File: config.mk
export PLATFORM = ihp-sg13g2
export DESIGN_NAME = alarm_game_check
export DESIGN_NICKNAME = d
export VERILOG_FILES = /design/src/rtl/alarm_game_check.sv
export SDC_FILE = /design/constraint.sdc
export NUM_CORES = 1
export LEC_CHECK = 0
export ABC_AREA = 1
export BUFFER_PORTS_ARGS = -buffer_cell sg13g2_buf_4
export CAP_MARGIN = 20
export CORE_UTILIZATION = 50
export CTS_CLUSTER_DIAMETER = 40
export DETAILED_ROUTE_END_ITERATION = 16
export PLACE_DENSITY = 0.76
export SLEW_MARGIN = 20
export SYNTH_ARGS = -nofsm -noshare
export SYNTH_HDL_FRONTEND = slang
export SYNTH_SLANG_ARGS = --single-unit
File: constraint.sdc
create_clock -name clk -period 1.6 [get_ports clk]
set_input_delay 0.32 -clock clk [delete_from_list [all_inputs] [get_ports clk]]
set_output_delay 0.32 -clock clk [all_outputs]
set_load 0.02 [all_outputs]
File: src/rtl/alarm_game_check.sv
// alarm_game_check
//   Alarm service with a "wake-up" mini game. Once armed, the alarm rings
//   when current time equals alarm time. Pressing the middle button starts
//   a game: the switches must be set to the pattern shown on the LEDs for
//   three rounds to turn the alarm off. A press with wrong switches sends
//   the block back to ringing. Dropping the service switch aborts to idle.
//
// Ports
//   clk           system clock (rising edge)
//   resetn        asynchronous active-low reset
//   spdt4         service enable switch (async, synchronized here)
//   current       current time, BCD MM:SS
//   alarm         alarm time, BCD MM:SS
//   push_m        middle push button (async, synchronized + edge detected)
//   mini_game     game switches (async, synchronized here)
//   alarm_state   state code: 0 IDLE, 4 ARMED, 1 RING, 2 GAME, 3 OFF
//   mini_game_led LEDs above the switches
//   ring          alarm indicator, toggles every cycle while ringing
//   round         completed game rounds
//   finish4       high while the alarm is switched off (OFF)
module alarm_game_check (
  input  logic        clk,
  input  logic        resetn,
  input  logic        spdt4,
  input  logic [15:0] current,
  input  logic [15:0] alarm,
  input  logic        push_m,
  input  logic [9:0]  mini_game,
  output logic [2:0]  alarm_state,
  output logic [9:0]  mini_game_led,
  output logic        ring,
  output logic [1:0]  round,
  output logic        finish4
);

  localparam logic [2:0] S_IDLE  = 3'd0;
  localparam logic [2:0] S_ARMED = 3'd4;
  localparam logic [2:0] S_RING  = 3'd1;
  localparam logic [2:0] S_GAME  = 3'd2;
  localparam logic [2:0] S_OFF   = 3'd3;

  logic       sp_s1_q, sp_s2_q;
  logic       pm_s1_q, pm_s2_q, pm_prev_q;
  logic [9:0] mg_s1_q, mg_s2_q;
  logic [9:0] lfsr_q, lfsr_d;
  logic [9:0] target_q, target_d;
  logic       match_q, match_d;
  logic [1:0] round_q, round_d;
  logic [2:0] state_q, state_d;
  logic       ring_q, ring_d;
  logic [9:0] led_q, led_d;
  logic       fin_q, fin_d;
  logic       pm_rise;
  logic [9:0] new_tgt;

  assign pm_rise = pm_s2_q & ~pm_prev_q;
  // x^10 + x^7 + 1 Fibonacci form
  assign lfsr_d  = {lfsr_q[8:0], lfsr_q[9] ^ lfsr_q[6]};
  // A new target never equals the switches already set, so a fresh round
  // cannot be won without moving a switch.
  assign new_tgt = (lfsr_q == mg_s2_q) ? (lfsr_q ^ 10'h200) : lfsr_q;

  always_comb begin
    state_d  = state_q;
    round_d  = round_q;
    target_d = target_q;
    match_d  = match_q;
    if (!sp_s2_q) begin
      // Service switch off wins over everything else.
      state_d = S_IDLE;
      round_d = 2'd0;
      match_d = 1'b0;
    end else begin
      case (state_q)
        S_IDLE:  state_d = S_ARMED;
        S_ARMED: if (current == alarm) state_d = S_RING;
        S_RING: begin
          if (pm_rise) begin
            state_d  = S_GAME;
            round_d  = 2'd0;
            target_d = new_tgt;
            match_d  = 1'b0;
          end
        end
        S_GAME: begin
          if (mg_s2_q == target_q) begin
            // A completed match takes precedence over a simultaneous press.
            if (match_q) begin
              match_d = 1'b0;
              if (round_q == 2'd2) begin
                state_d = S_OFF;
                round_d = 2'd3;
              end else begin
                round_d  = round_q + 2'd1;
                target_d = new_tgt;
              end
            end else begin
              match_d = 1'b1;
            end
          end else begin
            match_d = 1'b0;
            if (pm_rise) begin
              state_d = S_RING;
              round_d = 2'd0;
            end
          end
        end
        S_OFF:   state_d = S_OFF;
        default: state_d = S_IDLE;
      endcase
    end

    // Outputs are derived from the next state so they register together.
    ring_d = (state_d == S_RING) ? ~ring_q : 1'b0;
    case (state_d)
      S_RING:  led_d = {10{ring_d}};
      S_GAME:  led_d = target_d;
      S_OFF:   led_d = 10'h3FF;
      default: led_d = 10'h000;
    endcase
    fin_d = (state_d == S_OFF);
  end

  always_ff @(posedge clk or negedge resetn) begin
    if (!resetn) begin
      sp_s1_q   <= 1'b0;
      sp_s2_q   <= 1'b0;
      pm_s1_q   <= 1'b0;
      pm_s2_q   <= 1'b0;
      pm_prev_q <= 1'b0;
      mg_s1_q   <= 10'h000;
      mg_s2_q   <= 10'h000;
      lfsr_q    <= 10'h001;
      target_q  <= 10'h000;
      match_q   <= 1'b0;
      round_q   <= 2'd0;
      state_q   <= S_IDLE;
      ring_q    <= 1'b0;
      led_q     <= 10'h000;
      fin_q     <= 1'b0;
    end else begin
      sp_s1_q   <= spdt4;
      sp_s2_q   <= sp_s1_q;
      pm_s1_q   <= push_m;
      pm_s2_q   <= pm_s1_q;
      pm_prev_q <= pm_s2_q;
      mg_s1_q   <= mini_game;
      mg_s2_q   <= mg_s1_q;
      lfsr_q    <= lfsr_d;
      target_q  <= target_d;
      match_q   <= match_d;
      round_q   <= round_d;
      state_q   <= state_d;
      ring_q    <= ring_d;
      led_q     <= led_d;
      fin_q     <= fin_d;
    end
  end

  assign alarm_state   = state_q;
  assign mini_game_led = led_q;
  assign ring          = ring_q;
  assign round         = round_q;
  assign finish4       = fin_q;

endmodule

==> results of run 1 <==
[report_power, final]
part | internal [uW] | total [uW] | switching (uW)
Clock | 752 | 1150 | 401
Combinational | 92.6 | 163 | 70.8
Sequential | 2130 | 2140 | 11.0
Total | 2970 | 3460 | 483
[how the worst max path moves through the flow]
stage | startpoint | end | slack, ns | depth (start not counted)
detailed placement | current[9] | mini_game_led[9] | 0.13 | 13
CTS | alarm_state[0] | mini_game_led[8] | 0.13 | 13
finish | target_q[3] | mini_game_led[8] | 0.16 | 11
floorplan | alarm_state[1] | mini_game_led[0] | 0.34 | 11
global route | alarm_state[0] | mini_game_led[8] | -0.007 | 13
global placement | current[7] | mini_game_led[2] | 0.17 | 13
[logic make-up after synthesis]
logic type             share of synthesized area
buffers and inverters                    0.04861
flip-flops                                0.6079
AND/OR/NAND/NOR                           0.2380
XOR/XNOR                                 0.07148
AO/OA/AOI/OAI                            0.03395
[registers in the layout, summed over array words and instances (netlist names)]
register       flops
sp_s1_q            1
sp_s2_q            1
pm_s2_q            1
pm_prev_q          1
round              2
finish4            1
mg_s2_q           10
lfsr_q            10
target_q          10
mini_game_led     10
pm_s1_q            1
mg_s1_q           10
ring               1
match_q            1
alarm_state        3
[Yosys cell counts]
| cell | instances | area share |
|---|---|---|
| nor2b_1 | 8 | 0.014 |
| nor4_1 | 3 | 0.0064 |
| buf_4 | 1 | 0.0029 |
| nor2_2 | 4 | 0.0086 |
| dfrbpq_1 | 63 | 0.61 |
| nand2_2 | 1 | 0.0021 |
| a21oi_1 | 4 | 0.0071 |
| inv_2 | 1 | 0.0014 |
| xnor2_1 | 15 | 0.043 |
| nand2b_2 | 1 | 0.0029 |
| nand2b_1 | 9 | 0.016 |
| inv_1 | 37 | 0.040 |
| xor2_1 | 10 | 0.029 |
| nor2_1 | 32 | 0.046 |
| nand3b_1 | 2 | 0.0050 |
| nand2_1 | 65 | 0.093 |
| nor3_1 | 3 | 0.0054 |
| nor3_2 | 1 | 0.0032 |
| nand4_1 | 2 | 0.0043 |
| buf_8 | 1 | 0.0046 |
| and3_1 | 1 | 0.0025 |
| nand3_1 | 16 | 0.029 |
| o21ai_1 | 15 | 0.027 |
[layer usage]
| metal | vias to the layer above | share of wire | global-route usage |
|---|---|---|---|
| Metal5 | - | 0 | 0 |
| Metal4 | 0 | 0.022 | 0.0007671 |
| Metal3 | 35 | 0.43 | 0.1041 |
| Metal1 | 1163 | - | - |
| Metal2 | 916 | 0.54 | 0.1744 |
[area by class of cell]
class | instances | share of cell area
Clock buffer | 17 | 0.06040
Clock inverter | 1 | 0.0008389
Inverter | 38 | 0.03216
Multi-Input combinational cell | 192 | 0.2693
Sequential cell | 63 | 0.4757
Timing Repair Buffer | 81 | 0.1616
[critical path: cells and delay by family, from the launching register on]
family | cells | cell delay [ns]
and+or+nand+nor | 8 | 0.77
DFF | 1 | 0.21
buffers and inverters | 2 | 0.17
AOI/OAI and AO/OA | 1 | 0.15
[through the flow]
step                cells  worst slack [ns]  power (uW)
finish                392            0.1566        3456
global route          392         -0.007269        3574
CTS                   391            0.1256        3488
detailed placement    373            0.1269        2320
global placement      373            0.1716        2316
floorplan             295            0.3409        2217
[timing repair]
| action | in CTS | in global routing |
|---|---|---|
| hold endpoints to repair | 0 | 0 |
| gates resized for setup | 0 | 1 |
| setup endpoints to repair | 0 | 5 |
| setup buffers | 0 | 1 |
==> flow_summary.toml, run 1 <==
[power]
p_leak_uw = 0.2569
power.density_nw_per_um2 = 532.7
ir_drop_mv = 7.827

[logic_synthesis]
synth_fp_nets = 341
seq_area_frac_synth = 0.6079
synth_cells = 295
yosys_warnings = 1
ys_seq_elements = 63
synth.distinct_cells = 23
syn_area_per_cell_sq_um = 17.21
syn-cell-area_sq_um = 5077

[worst_setup_path]
critical_path.max_fanout = 7
rrSetupSlack_ns = 0.16
reg2reg_from = "target_q[3]"
path_cells = "inv_1 > nand2_1 > nand3_1 > nor3_2 > nand3_1 > nand2b_2 > nand2_2 > buf_1 > o21ai_1 > nand2_1 > nand2_1"
arrival_ns = 1.64
r2r-end = "mini_game_led[8]"
ff2ff_path_depth = 11
crit_top_cell = "nand2_1"
slowest_stage = "dfrbpq_1"
worst_ep_required_time_ns = 1.80
critPathMaxStageDelay_ns = 0.21
critPathKind = "register to register"
end_kind = "register"
startpoint_type = "register"

[cts]
cts_tree = "done"
root_buffer = "buf_4"
clk_latency_ns = 0.33
cts_inserted_buffers = 17
clock_sinks = 63
clk_pin_slew_worst_paths_ns = 0.03
htree_levels = 4
holdBufCountCts = 0
ctsLongestPathBuffers = 2

[drt]
dr_total_vias = 2114
wl_per_cell_microns = 21.07
drc = 0
wl_metal2_microns = 4490
wl_metal3_microns = 3588
first_iter_violations = 126
wl_microns = 8261
routed-wl-metal4_microns = 182
postRouteAntennaNets = 0
drtPass1Iterations = 4
vias_per_cell = 5.393

[grt]
antenna_found_initial = 0
grt_overflow = 0
track_usage = 0.06774
grt_pass1_vias = 2180
grt_pass1_wl_microns = 13520
grt_max_degree = 17

[timing]
maxSlewViolCount = 0
drv_fanout = 1
setup_tns_ns = 0
worstMarginPinSlew_ns = 0.2450
min_period_ns = 1.443
fin_skew_ns = 0.004821
finalSetupViolCount = 0
final-hold-violation-count = 0
timing.fmax_ghz = 0.6928
worst_hold_slack_ns = 0.08128
slew_headroom = 0.9023
period_share = 0.9021

[outcome]
status = "finished, violations left"
violations = "max-fanout violations"

[die]
start_util = 0.5149
die_x_microns = 135.8
rows = 26
die_height_microns = 135.8
io_pins = 63
design.core.area_sq_um = 9859
taps = 0
dieArea_sq_um = 18430

[run]
maxCapViolations = 0

[hold_path]
hp-class = "input port to register"
holdPathStages = 1
hold_path.startpoint = "mini_game[0]"
whs_endpoint = "mg_s1_q[0]"

[placement]
placedInstanceArea_sq_um = 6080
dpl.hpwl_microns = 6772
portBuffers = 62
gp_congestion = 0.4728

[cells_and_area]
final_util = 0.6581
final_common_cell = "nand2_1"
n_fill_cell = 490
regArea_sq_um = 3086
fin_area_sq_um = 6488
diodes = 0
area_growth_pct = 27.81
nets = 439
layout-drive-gt1-share = 0.2321
multi_input_area_sq_um = 1747
layout_common_cells = "65 x nand2_1, 64 x buf_4, 63 x dfrbpq_1, 38 x inv_1, 31 x nor2_1"
(Power assumes the default switching activity.)
==> run 2, diff against run 1 <==
Settings changed: CORE_UTILIZATION 50 to 56, CTS_BUF_LIST set to sg13g2_buf_2, PLACE_DENSITY 0.76 to 0.84.
==> run 2 against run 1 <==
Effect of this change: the flow still finishes with violations (max-fanout violations); largest power group unchanged; highest routed layer is now Metal5; worst hold slack gained 0.012 ns; routed wire length is essentially flat; combinational power is essentially flat; clock power shrank 55%; design area shrank 4.0%; sequential power is essentially flat; sequential share of layout area grew 2.0 points; fmax grew 2.9%; critical path type unchanged.
==> flow_summary.toml, run 2 (same netlist as run 1, synthesis figures left out) <==
[worst_setup_path]
critical_path.max_fanout = 8
startpoint_type = "register"
end_kind = "register"
ff2ff_path_depth = 13
arrival_ns = 1.59
critPathKind = "register to register"
worst_ep_required_time_ns = 1.79

[drt]
wl_per_cell_microns = 21.19
drc = 0
wl_microns = 8263
vias_per_cell = 5.449
first_iter_violations = 145
dr_total_vias = 2125
drtPass1Iterations = 4
postRouteAntennaNets = 0

[placement]
gp_congestion = 0.5303
post-place-ws_ns = 0.07343
dpl.hpwl_microns = 6779
portBuffers = 62

[hold_path]
hp-class = "input port to register"
holdPathStages = 1

[cells_and_area]
regArea_sq_um = 3086
nets = 437
n_fill_cell = 392
layout-drive-gt1-share = 0.2333
multi_input_area_sq_um = 1747
final_common_cell = "nand2_1"
layout_common_cells = "65 x nand2_1, 63 x dfrbpq_1, 62 x buf_4, 38 x inv_1, 31 x nor2_1"
diodes = 0
area_growth_pct = 22.73

[grt]
grt_pass1_vias = 2190
grt_overflow = 0
grt_max_degree = 17
grt_pass1_wl_microns = 13610
track_usage = 0.07170
antenna_found_initial = 0

[cts]
clock_sinks = 63
holdBufCountCts = 0
cts_tree = "done"
htree_levels = 4
ctsLongestPathBuffers = 2
clk_latency_ns = 0.31
clk_pin_slew_worst_paths_ns = 0.05
cts_inserted_buffers = 17
root_buffer = "buf_2"

[power]
power.density_nw_per_um2 = 451.1
p_total_uw = 2811
ir_drop_mv = 4.375
p_leak_uw = 0.1868

[timing]
slew_headroom = 0.9063
final-hold-violation-count = 0
setup_tns_ns = 0
period_share = 0.8770
min_period_ns = 1.403
rsz0062_at_grt = "false"
worstMarginPinSlew_ns = 0.2350
maxSlewViolCount = 0
worst_hold_slack_ns = 0.09307
fin_skew_ns = 0.01053
setup_slack_ns = 0.1968
drv_fanout = 1
finalSetupViolCount = 0
timing.fmax_ghz = 0.7127

[die]
design.core.area_sq_um = 8578
dieArea_sq_um = 16960
rows = 24
io_pins = 63
die_x_microns = 130.2
die_height_microns = 130.2
taps = 0
start_util = 0.5918

[outcome]
status = "finished, violations left"
violations = "max-fanout violations"

[run]
maxCapViolations = 0
==> run 2: cell types whose count changed in the layout (fill, tap and decap cells not counted) <==
cell / change
buf_1: -2
buf_2: +18
buf_4: -2
buf_8: -16
==> run 2: worst max-delay path, stage by stage (launching register included) <==
cell      delay (ns)
dfrbpq_1        0.24
inv_1           0.07
nor2_1          0.07
inv_1           0.05
nor2_1          0.08
inv_2           0.05
nor2_2          0.08
nor2_1          0.06
nor2_2          0.08
nand2_2         0.11
buf_2           0.14
o21ai_1         0.13
nand2_1         0.08
nand2_1         0.04
==> run 2: path summary, 6_finish.rpt <==
path	start	end	slack, ns
max reg2reg	alarm_state[0]	mini_game_led[2]	0.20
min	push_m	pm_s1_q	0.09
max in group asynchronous	resetn	lfsr_q[7]	0.89
max	alarm_state[0]	mini_game_led[2]	0.20
min in group asynchronous	resetn	mg_s2_q[2]	0.19
min reg2reg	mg_s1_q[8]	mg_s2_q[8]	0.19
==> run 2: area by class of cell <==
type / instances / share of cell area
Inverter: 38 / 0.03349
Clock buffer: 17 / 0.02475
Timing Repair Buffer: 79 / 0.1651
Clock inverter: 1 / 0.0008736
Sequential cell: 63 / 0.4953
Multi-Input combinational cell: 192 / 0.2804
==> run 2: metal layers <==
layer   global-route usage  wire, microns  up-vias
Metal5                   0             41        -
Metal4                   0            283        7
Metal3              0.1154           3592       46
Metal2              0.1792           4345      918
Metal1                   -              -     1154
==> run 2: per-stage QoR <==
stage,util,area (sq um),cells
floorplan,-,5077,295
global placement,0.7062,6058,371
detailed placement,0.7062,6058,371
CTS,0.7248,6218,389
global route,0.7263,6231,390
finish,0.7263,6231,390
==> run 2: repair_timing <==
| item | in CTS | in global routing |
|---|---|---|
| setup buffers | 0 | 1 |
| endpoints found under the setup margin | 0 | 8 |
| endpoints found under the hold margin | 0 | 0 |
| gates resized for setup | 0 | 2 |
==> run 2: where the power goes <==
part / switching [uW] / total [uW] / internal, uW
clock: 313 / 520 / 207
sequential: 10.7 / 2130 / 2120
combinational: 69.9 / 162 / 92.4
total: 394 / 2810 / 2420
==> run 3, diff against run 2 <==
Settings changed: RECOVER_POWER set to 100.
==> run 3 against run 2 <==
Effect of this change: the run still ends with max-fanout violations unresolved; clock power about the same; routed wire length about the same; clock-buffer cell count unchanged; utilization down 1.6 points; non-clock buffer count unchanged.
==> flow_summary.toml, run 3 (same netlist as run 1, synthesis figures left out) <==
[worst_setup_path]
reg2reg_from = "alarm_state[0]"
setup.worst_path.start = "alarm_state[0]"
critPathMaxStageDelay_ns = 0.23
worst_ep_required_time_ns = 1.79
critPathKind = "register to register"
crit_top_cell = "nor2_1"
path_cells = "inv_1 > nor2_1 > inv_1 > nor2_1 > inv_2 > nor2_2 > nor2_1 > nor2_2 > nand2_2 > buf_1 > o21ai_1 > nand2_1 > nand2_1"
arrival_ns = 1.63
critical_path.max_fanout = 8
end_kind = "register"
ff2ff_path_depth = 13
startpoint_type = "register"
slowest_stage = "dfrbpq_1"

[grt]
grt_pass1_wl_microns = 13610
antenna_found_initial = 0
grt_pass1_vias = 2190
grt_max_degree = 17
grt_overflow = 0
track_usage = 0.07170

[drt]
drtPass1Iterations = 4
wl_per_cell_microns = 21.21
first_iter_violations = 139
vias_per_cell = 5.454
postRouteAntennaNets = 0
wl_microns = 8271
dr_total_vias = 2127
drc = 0

[cts]
ctsLongestPathBuffers = 2
htree_levels = 4
clk_pin_slew_worst_paths_ns = 0.05
root_buffer = "buf_2"
clock_sinks = 63
cts_tree = "done"
holdBufCountCts = 0
clk_latency_ns = 0.32
cts_inserted_buffers = 17

[run]
maxCapViolations = 0

[power]
power.density_nw_per_um2 = 460.6
p_leak_uw = 0.1884
ir_drop_mv = 8.062

[die]
taps = 0
die_height_microns = 130.2
rows = 24
design.core.area_sq_um = 8578
start_util = 0.5918
die_x_microns = 130.2
io_pins = 63
dieArea_sq_um = 16960

[cells_and_area]
final_common_cell = "nand2_1"
final_cells = 390
regArea_sq_um = 3086
multi_input_area_sq_um = 1747
diodes = 0
nets = 437
layout_common_cells = "65 x nand2_1, 63 x dfrbpq_1, 38 x inv_1, 34 x buf_1, 32 x buf_4"
n_fill_cell = 403
area_growth_pct = 20.09
layout-drive-gt1-share = 0.1513

[placement]
gp_congestion = 0.5303
dpl.hpwl_microns = 6779
portBuffers = 62
dp.cells = 371

[outcome]
violations = "max-fanout violations"
status = "finished, violations left"

[timing]
rsz0062_at_grt = "false"
timing.fmax_ghz = 0.6942
setup_tns_ns = 0
fin_skew_ns = 0.01347
min_period_ns = 1.441
finalSetupViolCount = 0
worstMarginPinSlew_ns = 0.2397
final-hold-violation-count = 0
period_share = 0.9004
drv_fanout = 1
maxSlewViolCount = 0
slew_headroom = 0.9044

[hold_path]
hold_path.startpoint = "mg_s1_q[8]"
holdPathStages = 0
hp-class = "register to register"
## run 3: cell count changes in the layout (fill, tap and decap cells not counted)
cell           delta
dlygate4sd2_1    +12
buf_2             -2
buf_1            +20
buf_4            -30
## run 3: timing repair
| action | 4_1_cts | 5_1_grt |
|---|---|---|
| setup buffers | 0 | 1 |
| gates resized for setup | 0 | 2 |
| setup endpoints to repair | 0 | 8 |
## run 3: area by class of cell
type | instances | area share
Multi-Input combinational cell | 192 | 0.2866
Clock buffer | 17 | 0.02530
Timing Repair Buffer | 79 | 0.1467
Sequential cell | 63 | 0.5062
Inverter | 38 | 0.03423
Clock inverter | 1 | 0.0008929
## run 3: final timing paths
| kind | to | slack (ns) |
|---|---|---|
| max | mini_game_led[4] | 0.16 |
| min | mg_s2_q[8] | 0.19 |
| max reg2reg | mini_game_led[4] | 0.16 |
| min reg2reg | mg_s2_q[8] | 0.19 |
| max in group asynchronous | lfsr_q[7] | 0.85 |
| min in group asynchronous | mg_s2_q[2] | 0.22 |
## run 3: stage by stage
step                        util  total power (uW)  area [sq um]  setup WS, ns  hold WS, ns
after floorplan                -              2217          5077        0.3409       0.1836
after global placement    0.7062              2314          6058        0.1260       0.1838
after detailed placement  0.7062              2319          6058       0.07343       0.1842
after CTS                 0.7248              2826          6218        0.1223      0.07771
after global routing      0.7107              2904          6096      0.008739       0.1699
final                     0.7107              2808          6096        0.1594       0.1917
## run 3: worst max-delay path: cells and delay by family, from the launching register on
family                 cells  cell delay [ns]
buffers and inverters      4             0.34
AO/OA/AOI/OAI              1             0.15
flip-flops                 1             0.23
AND/OR/NAND/NOR            8             0.60
## run 3: power by group
part / switching, uW / total, uW / internal (uW)
Sequential: 10.7 / 2130 / 2120
Combinational: 70.1 / 158 / 88.0
Clock: 314 / 521 / 207
## run 3: per-layer routing
| metal | routed length, microns | vias to the layer above | part of all wire | GRT usage |
|---|---|---|---|---|
| Metal4 | 221 | 5 | 0.027 | 0 |
| Metal3 | 3590 | 56 | 0.43 | 0.1154 |
| Metal1 | - | 1154 | - | - |
| Metal2 | 4450 | 912 | 0.54 | 0.1792 |
| Metal5 | 9 | - | 0.0011 | 0 |
